<file path="config.mk">
export PLATFORM = ihp-sg13g2
export DESIGN_NAME = rc4_key_search_ctrl
export DESIGN_NICKNAME = d
export VERILOG_FILES = /design/src/rtl/rc4_pkg.sv /design/src/rtl/rc4_plaintext_checker.sv /design/src/rtl/rc4_key_search_ctrl.sv
export SDC_FILE = /design/constraint.sdc
export NUM_CORES = 1
export LEC_CHECK = 0
export BUFFER_PORTS_ARGS = -buffer_cell sg13g2_buf_2
export CAP_MARGIN = 30
export CORE_MARGIN = 18
export CORE_UTILIZATION = 30
export DETAILED_ROUTE_END_ITERATION = 6
export GPL_TIMING_DRIVEN = 0
export PLACE_DENSITY = 0.59
export SYNTH_ARGS = -nofsm -noshare
export SYNTH_HDL_FRONTEND = slang
export SYNTH_SLANG_ARGS = --single-unit
</file>
<file path="constraint.sdc">
create_clock -name clk -period 2.1 [get_ports clk]
set_input_delay 0 -clock clk [delete_from_list [all_inputs] [get_ports clk]]
set_output_delay 0 -clock clk [all_outputs]
set_load 0.01 [all_outputs]
</file>
<file path="src/rtl/rc4_pkg.sv">
//------------------------------------------------------------------------------
// rc4_pkg : controller states, S-memory owner codes, plaintext character set
// Rev 1.0
//------------------------------------------------------------------------------
`default_nettype none

package rc4_pkg;

    typedef enum logic [3:0] {
        ST_IDLE      = 4'd0,
        ST_CLEAR     = 4'd1,
        ST_INIT_GO   = 4'd2,
        ST_INIT_WAIT = 4'd3,
        ST_KSA_GO    = 4'd4,
        ST_KSA_WAIT  = 4'd5,
        ST_DEC_GO    = 4'd6,
        ST_DEC_WAIT  = 4'd7,
        ST_CHECK     = 4'd8,
        ST_NEXT_KEY  = 4'd9,
        ST_FOUND     = 4'd10,
        ST_FAIL      = 4'd11
    } state_t;

    localparam logic [1:0] MEM_SEL_NONE = 2'd0;
    localparam logic [1:0] MEM_SEL_INIT = 2'd1;
    localparam logic [1:0] MEM_SEL_KSA  = 2'd2;
    localparam logic [1:0] MEM_SEL_DEC  = 2'd3;

    localparam logic [7:0] CHAR_LO = 8'h61;
    localparam logic [7:0] CHAR_HI = 8'h7A;
    localparam logic [7:0] CHAR_SP = 8'h20;

    function automatic logic is_plain_char(input logic [7:0] b);
        return ((b >= CHAR_LO) && (b <= CHAR_HI)) || (b == CHAR_SP);
    endfunction

endpackage

`default_nettype wire

</file>
<file path="src/rtl/rc4_plaintext_checker.sv">
//------------------------------------------------------------------------------
// rc4_plaintext_checker : walks the decrypted message one byte per cycle
// Rev 1.0
//------------------------------------------------------------------------------
`default_nettype none

module rc4_plaintext_checker
    import rc4_pkg::*;
#(
    parameter int MSG_DEP   = 32,
    parameter int MSG_WIDTH = 8
) (
    input  logic                              clk,
    input  logic                              reset,
    input  logic                              start,
    input  logic                              active,
    input  logic [MSG_DEP-1:0][MSG_WIDTH-1:0] decrypted,
    output logic                              byte_bad,
    output logic                              all_valid
);

    localparam int               IDX_W    = (MSG_DEP > 1) ? $clog2(MSG_DEP) : 1;
    localparam logic [IDX_W-1:0] LAST_IDX = IDX_W'(MSG_DEP - 1);

    logic [IDX_W-1:0] r_index;
    logic             w_byte_ok;
    logic             w_last;

    assign w_byte_ok = is_plain_char(8'(decrypted[r_index]));
    assign w_last    = (r_index == LAST_IDX);
    assign byte_bad  = active && !w_byte_ok;
    assign all_valid = active && w_byte_ok && w_last;

    // Index parks at 0 whenever the scan is not continuing, so every CHECK starts at byte 0
    always_ff @(posedge clk) begin
        if (reset || start || !active || !w_byte_ok || w_last) begin
            r_index <= '0;
        end else begin
            r_index <= r_index + 1'b1;
        end
    end

endmodule

`default_nettype wire

</file>
<file path="src/rtl/rc4_key_search_ctrl.sv">
//------------------------------------------------------------------------------
// rc4_key_search_ctrl : key iterator and phase sequencer for the RC4 breaker
// Rev 1.0
//------------------------------------------------------------------------------
`default_nettype none

module rc4_key_search_ctrl
    import rc4_pkg::*;
#(
    parameter int                   KEY_WIDTH = 24,
    parameter logic [KEY_WIDTH-1:0] KEY_MIN   = 24'h000000,
    parameter logic [KEY_WIDTH-1:0] KEY_MAX   = 24'h3FFFFF,
    parameter int                   MSG_DEP   = 32,
    parameter int                   MSG_WIDTH = 8
) (
    input  logic                              clk,
    input  logic                              reset,
    input  logic                              start,
    input  logic                              init_done,
    input  logic                              ksa_done,
    input  logic                              dec_done,
    input  logic [MSG_DEP-1:0][MSG_WIDTH-1:0] decrypted,
    output logic                              eng_clear,
    output logic                              init_start,
    output logic                              ksa_start,
    output logic                              dec_start,
    output logic [1:0]                        mem_sel,
    output logic [KEY_WIDTH-1:0]              key,
    output logic                              busy,
    output logic                              found,
    output logic                              exhausted
);

    state_t r_state;
    logic   w_byte_bad;
    logic   w_all_valid;

    rc4_plaintext_checker #(
        .MSG_DEP   (MSG_DEP),
        .MSG_WIDTH (MSG_WIDTH)
    ) u_checker (
        .clk       (clk),
        .reset     (reset),
        .start     (r_state == ST_DEC_WAIT),
        .active    (r_state == ST_CHECK),
        .decrypted (decrypted),
        .byte_bad  (w_byte_bad),
        .all_valid (w_all_valid)
    );

    // Outputs are assigned on the transition into the state that owns them
    always_ff @(posedge clk) begin
        if (reset) begin
            r_state    <= ST_IDLE;
            key        <= KEY_MIN;
            eng_clear  <= 1'b0;
            init_start <= 1'b0;
            ksa_start  <= 1'b0;
            dec_start  <= 1'b0;
            mem_sel    <= MEM_SEL_NONE;
            busy       <= 1'b0;
            found      <= 1'b0;
            exhausted  <= 1'b0;
        end else begin
            eng_clear  <= 1'b0;
            init_start <= 1'b0;
            ksa_start  <= 1'b0;
            dec_start  <= 1'b0;
            case (r_state)
                ST_IDLE, ST_FOUND, ST_FAIL: begin
                    if (start) begin
                        r_state   <= ST_CLEAR;
                        key       <= KEY_MIN;
                        found     <= 1'b0;
                        exhausted <= 1'b0;
                        busy      <= 1'b1;
                        eng_clear <= 1'b1;
                        mem_sel   <= MEM_SEL_NONE;
                    end
                end
                ST_CLEAR: begin
                    r_state    <= ST_INIT_GO;
                    init_start <= 1'b1;
                    mem_sel    <= MEM_SEL_INIT;
                end
                ST_INIT_GO: r_state <= ST_INIT_WAIT;
                ST_INIT_WAIT: begin
                    if (init_done) begin
                        r_state   <= ST_KSA_GO;
                        ksa_start <= 1'b1;
                        mem_sel   <= MEM_SEL_KSA;
                    end
                end
                ST_KSA_GO: r_state <= ST_KSA_WAIT;
                ST_KSA_WAIT: begin
                    if (ksa_done) begin
                        r_state   <= ST_DEC_GO;
                        dec_start <= 1'b1;
                        mem_sel   <= MEM_SEL_DEC;
                    end
                end
                ST_DEC_GO: r_state <= ST_DEC_WAIT;
                ST_DEC_WAIT: begin
                    if (dec_done) begin
                        r_state <= ST_CHECK;
                        mem_sel <= MEM_SEL_NONE;
                    end
                end
                ST_CHECK: begin
                    if (w_byte_bad) begin
                        r_state <= ST_NEXT_KEY;
                    end else if (w_all_valid) begin
                        r_state <= ST_FOUND;
                        found   <= 1'b1;
                        busy    <= 1'b0;
                    end
                end
                ST_NEXT_KEY: begin
                    if (key == KEY_MAX) begin
                        r_state   <= ST_FAIL;
                        exhausted <= 1'b1;
                        busy      <= 1'b0;
                    end else begin
                        r_state   <= ST_CLEAR;
                        key       <= key + 1'b1;
                        eng_clear <= 1'b1;
                    end
                end
                default: begin
                    r_state <= ST_IDLE;
                    mem_sel <= MEM_SEL_NONE;
                    busy    <= 1'b0;
                end
            endcase
        end
    end

endmodule

`default_nettype wire

</file>
==> impl_metrics.csv, run 1 <==
group,metric,value,unit
run_status,status,"complete, no violations",
worst_setup_path,crit_type,"register to register",
synth,synth_comb_area_leader,"multiplexers",
timing,fin_crit_sh,0.970,
worst_setup_path,critPathLaunchType,"register",
drt,via_per_inst,5.88,
global_route,grtUsagemetal4,0.00166,
job,drv_cap,0,
drt,wire_per_inst,32.5,um
power_and_ir_drop,ir_worst_vdd,5890,uV
worst_setup_path,critPathRequiredTime,2.13,ns
synth,ys_types,36,
placement,port_buffers,293,
clock_network,cts_buffer_depth,2,
clock_network,clk_latency,0.17,ns
power_and_ir_drop,powerDensity,177,nW/um2
power_and_ir_drop,combPwrFrac,0.221,
clock_network,clk_pin_slew_worst_paths,0.03,ns
die,die-area,40200,um2
drt,ant_nets,0,
synth,yosys.area_share.simple,0.248,
power_and_ir_drop,total_power,2.14,mW
global_route,grt_use_total,0.0928,
drt,drc,0,
synth,ys_warn_count,1,
drt,dr.first_iter.drc_count,190,
synth,yosysTopAreaCell,"dfrbpq_1",
drt,vias,5232,
timing,slew_headroom,0.861,
worst_setup_path,end_kind,"register",
die,initial_core_util,0.305,
worst_setup_path,worstPathArrival,2.07,ns
clock_network,cts-buffers-inserted,9,
finish,final_cells,890,
timing,period_needed,2.04,ns
finish,drive_gt1_frac,0.425,
synth,yosysSeqAreaShare,0.253,
power_and_ir_drop,p_sw_frac,0.204,
synth,synthXorXnorAreaFrac,0.0232,
clock_network,h-tree-depth,3,
global_route,grt_antenna_before_repair,0,
power_and_ir_drop,switchingPower,0.435,mW
worst_setup_path,max_stage_delay,0.19,ns
synth,ys_seq_elements,42,
timing,setup_violations,0,
timing,fmax,491,MHz
timing,tightest_slew,0.349,ns
global_route,grtUsagemetal2,0.204,
die,die_h,201,um
die,die_w,201,um
timing,worst_hold_slack,0.109,ns
die,core_area,26700,um2
die,rows,43,
worst_setup_path,worstPathCellList,"buf_8 > buf_16 > buf_8 > buf_16 > mux2_1 > nor2_2 > nor4_2 > nor4_2 > nand4_1 > buf_1 > o21ai_1 > a221oi_1 > buf_2 > or4_1 > a221oi_1",
finish,diodes,0,
worst_setup_path,critPathTopFamily,"simple AND/OR/NAND/NOR gates",
global_route,grt_pass1_wl,41100,um
global_route,busiest_layer,"Metal2",
power_and_ir_drop,p_int,1.70,mW
worst_setup_path,crit_fanout,8,
power_and_ir_drop,leakage,991,nW
synth,synth_top_area_share,0.253,
placement,hpwlAfterDp,25000,um
worst_setup_path,path_buf_inv,6,
clock_network,tritoncts,"built",
finish,syn_to_final_growth,48.8,%
clock_network,cts.sinks,42,
finish,nNetsFinal,1148,
finish,post-route-util,0.453,
synth,avgSynthCellArea,16.2,um2
synth,syn_inst,500,
die,num_tap_cells,0,
timing,finalSetupTns,0,ns
global_route,grt_pass1_vias,5547,
timing,maxSlewViolCount,0,
synth,netlist_area,8120,um2
finish,fillerInstances,1659,
synth,synth_top_flop_cell,"dfrbpq_1",
drt,routed-wl-metal4,640,um
drt,drt-metal2-wl,13600,um
drt,wl_metal3,14700,um
global_route,grt_max_degree,9,
timing,fanout_violations,0,
synth,synthMuxAreaShare,0.271,
drt,dr.pass1.iters,5,
timing,rsz0062_at_grt,"yes",
die,ios,295,
power_and_ir_drop,pwr-share-seq,0.524,
placement,dp_cells,865,
timing,finalHoldViolCount,0,
clock_network,cts_root_buffer,"buf_8",
timing,skew,0.00360,ns
power_and_ir_drop,clockPowerShare,0.254,
drt,wl,28900,um
worst_hold_path,hold_path.class,"input port to register",
synth,synth.area.top_cells,"dfrbpq_1, mux4_1, nor2_1",
global_route,overflow,0,
global_route,metal3_usage,0.168,
worst_setup_path,slowest_stage,"dfrbpq_2",
synth,ys_top_cells_by_count,"nor2_1, mux4_1, dfrbpq_1",
synth,synth_most_common_cell,"nor2_1",
synth,synth_compound_area_frac,0.114,
placement,place_congestion,0.657,
[area by class of cell]
type,instances,area (um2),share of cell area
clock buffers,9,212,0.0176
flip-flops and latches,42,2060,0.171
repair buffers,334,3300,0.273
plain buffers,44,668,0.0552
inverters,18,111,0.00915
tie cells,42,305,0.0252
clock inverters,6,32.7,0.00270
multi-input cells,395,5400,0.447
[tightest hold or removal path, cell delays in order]
cell	delay, ns
buf_2	0.07
a21oi_1	0.07
nand2_1	0.05
a21oi_1	0.06
[cell usage in the layout (no fill, tap or decap), types with 6 or more instances in the layout]
cell	instances
mux4_1	52
buf_2	316
buf_1	30
inv_1	21
dfrbpq_1	39
o21ai_1	27
nor3_1	33
nor2_2	7
a22oi_1	22
mux2_1	12
buf_16	10
a221oi_1	8
xnor2_1	6
nor4_1	9
nand4_1	9
tiehi	42
a21o_1	6
nand3_1	11
xor2_1	7
buf_8	21
nor2b_1	13
nand2_1	29
buf_4	8
nor2_1	70
nand2b_1	12
a21oi_1	26
[routing by layer]
layer   part of all wire  vias up
Metal2              0.47     2456
Metal5                 0        -
Metal1                 -     2694
Metal3              0.51       82
Metal4             0.022        0
[worst paths after layout]
| path | from | depth (start not counted) | endpoint | slack [ns] |
|---|---|---|---|---|
| setup / recovery | u_checker.r_index[2] | 15 | busy | 0.06 |
| hold / removal | start | 4 | r_state[3] | 0.11 |
| setup reg to reg | u_checker.r_index[2] | 15 | busy | 0.06 |
| hold reg to reg | exhausted | 2 | exhausted | 0.31 |
[state kept, by name (all words and copies together), names as in the netlist]
signal,flops
busy,1
u_checker.r_index,5
key,24
dec_start,1
mem_sel,2
ksa_start,1
r_state,4
eng_clear,1
init_start,1
exhausted,1
found,1
[kinds of logic after synthesis]
logic type / after synthesis
and+or+nand+nor: 227
AOI/OAI and AO/OA: 91
DFF: 42
xor gates and xnor gates: 13
other: 1
buffers and inverters: 62
muxes: 64
[through the flow]
| stage | setup slack [ns] | instance area (um2) |
|---|---|---|
| after detailed placement | -0.655 | 11300 |
| after CTS | 0.000253 | 11800 |
| after global placement | 0.0550 | 11100 |
| after floorplan | 0.315 | 8420 |
| final | 0.0629 | 12100 |
| after global routing | -0.0625 | 12100 |
[power by group through the flow]
stage	combinational, mW	clock, mW	sequential [mW]
final	0.473	0.544	1.12
after global routing	0.513	0.594	1.12
after CTS	0.466	0.558	1.12
after detailed placement	0.459	0	1.13
after global placement	0.447	0	1.13
after floorplan	0.224	0	1.13
[what timing repair did]
action	4_1_cts	5_1_grt
hold endpoints to repair	2	0
hold buffers	2	0
cloned	0	0
setup endpoints to repair	10	15
setup buffers	3	6
pin swaps	4	13
resized for setup	37	31
Note: power is estimated with default switching activity, not from simulation.
==> run 2, diff against run 1 <==
CORE_MARGIN = default   (was 18)
==> impl_metrics.csv, run 2 (synthesis results as in run 1) <==
group,metric,value,unit
timing,fin_crit_sh,0.971,
run_status,status,"complete, no violations",
placement,port_buffers,293,
finish,syn_to_final_growth,47.0,%
power_and_ir_drop,switchingPower,0.436,mW
worst_setup_path,end_kind,"register",
timing,maxSlewViolCount,0,
die,die-area,39800,um2
power_and_ir_drop,total_power,2.14,mW
clock_network,cts-buffers-inserted,9,
clock_network,clk_pin_slew_worst_paths,0.03,ns
worst_setup_path,ff2ff_path_depth,14,
power_and_ir_drop,clockPowerShare,0.256,
finish,ff_latch_area,2060,um2
global_route,grt_max_degree,9,
worst_setup_path,worstPathArrival,2.09,ns
die,die_w,200,um
global_route,grt_antenna_before_repair,0,
worst_hold_path,worstHoldStart,"start",
drt,wl,28900,um
timing,finalSetupTns,0,ns
placement,hpwlAfterDp,25200,um
drt,dr.first_iter.drc_count,241,
finish,reg_top3,"key (24), u_checker.r_index (5), r_state (4)",
finish,nNetsFinal,1149,
global_route,grt_pass1_vias,5608,
job,drv_cap,0,
die,initial_core_util,0.305,
die,ios,295,
power_and_ir_drop,p_sw_frac,0.204,
drt,dr.pass1.iters,4,
power_and_ir_drop,combPwrFrac,0.220,
worst_setup_path,crit_start,"u_checker.r_index[0]",
power_and_ir_drop,ir_worst_vdd,4860,uV
worst_setup_path,critPathRequiredTime,2.15,ns
clock_network,cts.sinks,42,
timing,period_needed,2.04,ns
timing,setup_violations,0,
placement,place_congestion,0.662,
finish,fillerInstances,1670,
global_route,overflow,0,
timing,finalHoldViolCount,0,
die,rows,43,
power_and_ir_drop,powerDensity,179,nW/um2
die,num_tap_cells,0,
worst_setup_path,rr_endpoint,"u_checker.r_index[3]",
timing,skew,0.00319,ns
die,core_area,26700,um2
finish,final_cell_mix,"buf_2, nor2_1, mux4_1",
power_and_ir_drop,p_int,1.70,mW
finish,multi_input_area,5360,um2
drt,ant_nets,0,
finish,drive_gt1_frac,0.416,
finish,largest_reg_flops,24,
clock_network,tritoncts,"built",
timing,slew_headroom,0.868,
power_and_ir_drop,pwr-share-seq,0.524,
finish,fin_area,11900,um2
clock_network,h-tree-depth,3,
worst_setup_path,crit_type,"register to register",
worst_setup_path,crit_fanout,8,
power_and_ir_drop,leakage,992,nW
finish,final_common_cell,"buf_2",
placement,placed_cell_area,11300,um2
drt,drc,0,
clock_network,clk_latency,0.17,ns
timing,fmax,491,MHz
die,die_h,200,um
drt,via_per_inst,5.86,
timing,tightest_slew,0.330,ns
worst_hold_path,hold_path_depth,4,
worst_setup_path,critPathLaunchType,"register",
clock_network,cts_root_buffer,"buf_8",
worst_setup_path,ff2ff_setup_slack,0.06,ns
clock_network,cts_buffer_depth,2,
drt,wire_per_inst,32.5,um
worst_hold_path,hold_path_end,"r_state[3]",
global_route,grt_pass1_wl,41500,um
finish,regMostFlops,"key",
timing,fanout_violations,0,
worst_hold_path,hold_path.class,"input port to register",
worst_setup_path,r2r_start,"u_checker.r_index[0]",
drt,vias,5223,
finish,diodes,0,
timing,rsz0062_at_grt,"yes",
global_route,grt_use_total,0.0936,
[run 2: changes by cell type in the layout (fill, tap and decap cells not counted), moves of 2 or more]
cell and delta:
nor2_1 +2, buf_16 -3, buf_1 +2, nor2_2 -2, nor4_1 +2, a21oi_2 -2
a21oi_1 +2, buf_4 +4, buf_8 -2, nor4_2 -2
[run 2: per-stage QoR]
stage	setup slack [ns]	std cells	hold WS, ns	util
finish	0.0619	891	0.129	0.448
global route	-0.0846	891	0.137	0.448
CTS	0.00805	885	0.119	0.442
detailed placement	-0.643	865	0.156	0.424
global placement	0.0474	834	0.184	0.415
floorplan	0.315	541	0.103	-
[run 2: cell type report]
cell class | count | share of cell area
clock buffers | 9 | 0.0178
flip-flops and latches | 42 | 0.173
tie cells | 42 | 0.0255
multi-input cells | 395 | 0.449
clock inverters | 6 | 0.00273
plain buffers | 44 | 0.0532
inverters | 18 | 0.00927
repair buffers | 335 | 0.270
[run 2: critical path, cell delays in order, from the launching register on]
cell and delay [ns]:
dfrbpq_2 0.20, buf_16 0.08, buf_16 0.07, buf_16 0.08, mux4_1 0.23, mux4_1 0.19, mux2_1 0.15, inv_1 0.04
nand4_1 0.13, or3_1 0.17, a221oi_1 0.17, buf_2 0.15, nand3_1 0.09, buf_4 0.11, nor2_2 0.05
[run 2: how the worst max path moves through the flow]
stage | to | slack (ns) | cells after the start
after floorplan | u_checker.r_index[3] | 0.32 | 13
after global placement | u_checker.r_index[4] | 0.05 | 13
after detailed placement | u_checker.r_index[3] | -0.64 | 15
after CTS | u_checker.r_index[3] | 0.008 | 14
after global routing | u_checker.r_index[3] | -0.08 | 15
final | u_checker.r_index[3] | 0.06 | 14
[run 2: routing by layer]
| metal | wire length, um | global-route usage | vias to the layer above | part of all wire |
|---|---|---|---|---|
| Metal5 | 0 | 0 | - | 0 |
| Metal4 | 820 | 0.00122 | 0 | 0.028 |
| Metal3 | 14500 | 0.168 | 104 | 0.50 |
| Metal2 | 13600 | 0.209 | 2427 | 0.47 |
| Metal1 | - | - | 2692 | - |
[run 2: power by group through the flow]
stage	combinational (mW)	clock (mW)	sequential (mW)
after detailed placement	0.458	0	1.13
after floorplan	0.224	0	1.13
after CTS	0.465	0.559	1.12
after global placement	0.446	0	1.13
after global routing	0.508	0.593	1.12
final	0.471	0.547	1.12
[run 2: repair_timing]
| item | in CTS | in global routing |
|---|---|---|
| gates cloned | 0 | 0 |
| pin swaps | 3 | 9 |
| hold buffers | 2 | 0 |
| setup buffers | 3 | 6 |
| resized for setup | 38 | 16 |
| hold endpoints to repair | 2 | 0 |
| setup endpoints to repair | 10 | 11 |
==> run 3, diff against run 2 <==
CORE_UTILIZATION = 48   (was 30)
PLACE_DENSITY = 0.87   (was 0.59)
==> impl_metrics.csv, run 3 (synthesis results as in run 1) <==
group,metric,value,unit
worst_setup_path,crit_fanout,7,
worst_setup_path,max_stage_delay,0.24,ns
die,die-area,27300,um2
timing,maxSlewViolCount,0,
global_route,grt_use_total,0.140,
timing,fmax,495,MHz
finish,drive_gt1_frac,0.428,
power_and_ir_drop,total_power,1.94,mW
global_route,grt_max_degree,9,
drt,dr.first_iter.drc_count,458,
die,num_tap_cells,0,
die,core_area,16700,um2
die,die_w,165,um
timing,period_needed,2.02,ns
drt,via_per_inst,6.34,
global_route,grt_antenna_before_repair,0,
finish,regMostFlops,"key",
worst_setup_path,end_kind,"register",
drt,wl,29100,um
global_route,overflow,0,
die,ios,295,
worst_setup_path,critPathTopFamily,"simple AND/OR/NAND/NOR gates",
worst_setup_path,path_buf_inv,5,
timing,setup_violations,0,
worst_hold_path,hold_path.class,"input port to register",
finish,nNetsFinal,1151,
timing,finalHoldViolCount,0,
finish,post-route-util,0.724,
run_status,status,"complete, no violations",
timing,worst_slack,0.0784,ns
finish,final_common_cell,"buf_2",
worst_setup_path,ff2ff_path_depth,14,
drt,dr.pass1.iters,5,
timing,rsz0062_at_grt,"yes",
die,die_h,165,um
placement,pre_cts_slack,-0.604,ns
drt,wire_per_inst,32.6,um
worst_setup_path,slowest_stage,"mux4_1",
finish,final_cell_mix,"buf_2, nor2_1, mux4_1",
clock_network,cts.sinks,42,
worst_setup_path,cp.depth,14,
finish,syn_to_final_growth,48.3,%
clock_network,h-tree-depth,3,
worst_setup_path,worstPathArrival,2.11,ns
finish,largest_reg_flops,24,
clock_network,clk_pin_slew_worst_paths,0.05,ns
timing,tightest_slew,0.313,ns
placement,place_congestion,0.714,
drt,ant_nets,0,
timing,fanout_violations,0,
finish,reg_top3,"key (24), u_checker.r_index (5), r_state (4)",
timing,finalSetupTns,0,ns
power_and_ir_drop,powerDensity,161,nW/um2
placement,hpwlAfterDp,24800,um
drt,vias,5662,
die,initial_core_util,0.488,
placement,port_buffers,293,
job,drv_cap,0,
power_and_ir_drop,leakage,392,nW
timing,slew_headroom,0.875,
global_route,grt_pass1_vias,5559,
drt,drc,0,
worst_setup_path,worstPathCellList,"buf_16 > buf_16 > buf_1 > mux4_1 > nor4_1 > nor4_2 > nand3_1 > nand4_1 > buf_1 > o21ai_1 > a221oi_1 > buf_2 > or4_1 > a221oi_1",
worst_setup_path,critPathLaunchType,"register",
timing,fin_crit_sh,0.963,
finish,diodes,0,
clock_network,tritoncts,"built",
die,rows,34,
clock_network,cts_root_buffer,"buf_4",
worst_setup_path,ff2ff_setup_slack,0.08,ns
worst_setup_path,crit_type,"register to register",
worst_hold_path,hold_path_depth,4,
global_route,grt_pass1_wl,41500,um
power_and_ir_drop,ir_worst_vdd,5010,uV
timing,skew,0.00543,ns
clock_network,clk_latency,0.23,ns
clock_network,cts_buffer_depth,2,
clock_network,cts-buffers-inserted,9,
worst_setup_path,critPathRequiredTime,2.18,ns
-- run 3: area by class of cell --
cell class,count,area [um2]
clock inverters,6,32.7
multi-input cells,395,5440
tie cells,42,305
plain buffers,44,664
clock buffers,9,131
inverters,18,107
fillers,736,4600
repair buffers,337,3310
flip-flops and latches,42,2060
-- run 3: worst paths after layout --
kind / from / endpoint
max: u_checker.r_index[0] / busy
min: start / r_state[3]
max reg2reg: u_checker.r_index[0] / busy
min reg2reg: busy / busy
-- run 3: metal layers --
layer   share of wire  wire length (um)  vias up  track usage
Metal3           0.44             12700      390        0.212
Metal1              -                 -     2698            -
Metal2           0.47             13800     2569        0.355
Metal5        0.00041                12        -            0
Metal4          0.089              2600        5      0.00846
-- run 3: power by group --
group          internal [mW]  switching [mW]
Combinational          0.264           0.216
Clock                  0.166           0.180
Sequential              1.11         0.00702
Total                   1.54           0.403
-- run 3: tightest hold or removal path: cells and delay by family --
kind	cells	cell delay, ns
AOI/OAI and AO/OA	2	0.13
buffers and inverters	1	0.07
and+or+nand+nor	1	0.04
-- run 3: timing repair --
item | 4_1_cts | 5_1_grt
gates cloned | 0 | 0
setup buffers | 2 | 9
gates resized for setup | 37 | 38
hold endpoints to repair | 3 | 0
hold buffers | 2 | 0
pin swaps | 2 | 11
setup endpoints to repair | 11 | 17
-- run 3: per-stage QoR --
stage | hold WS (ns) | std cells | area (um2)
2_1_floorplan | 0.103 | 541 | 8420
3_3_place_gp | 0.185 | 834 | 11100
3_5_place_dp | 0.181 | 865 | 11300
4_1_cts | 0.0490 | 884 | 11700
5_1_grt | 0.0553 | 893 | 12100
6_report | 0.0647 | 893 | 12100
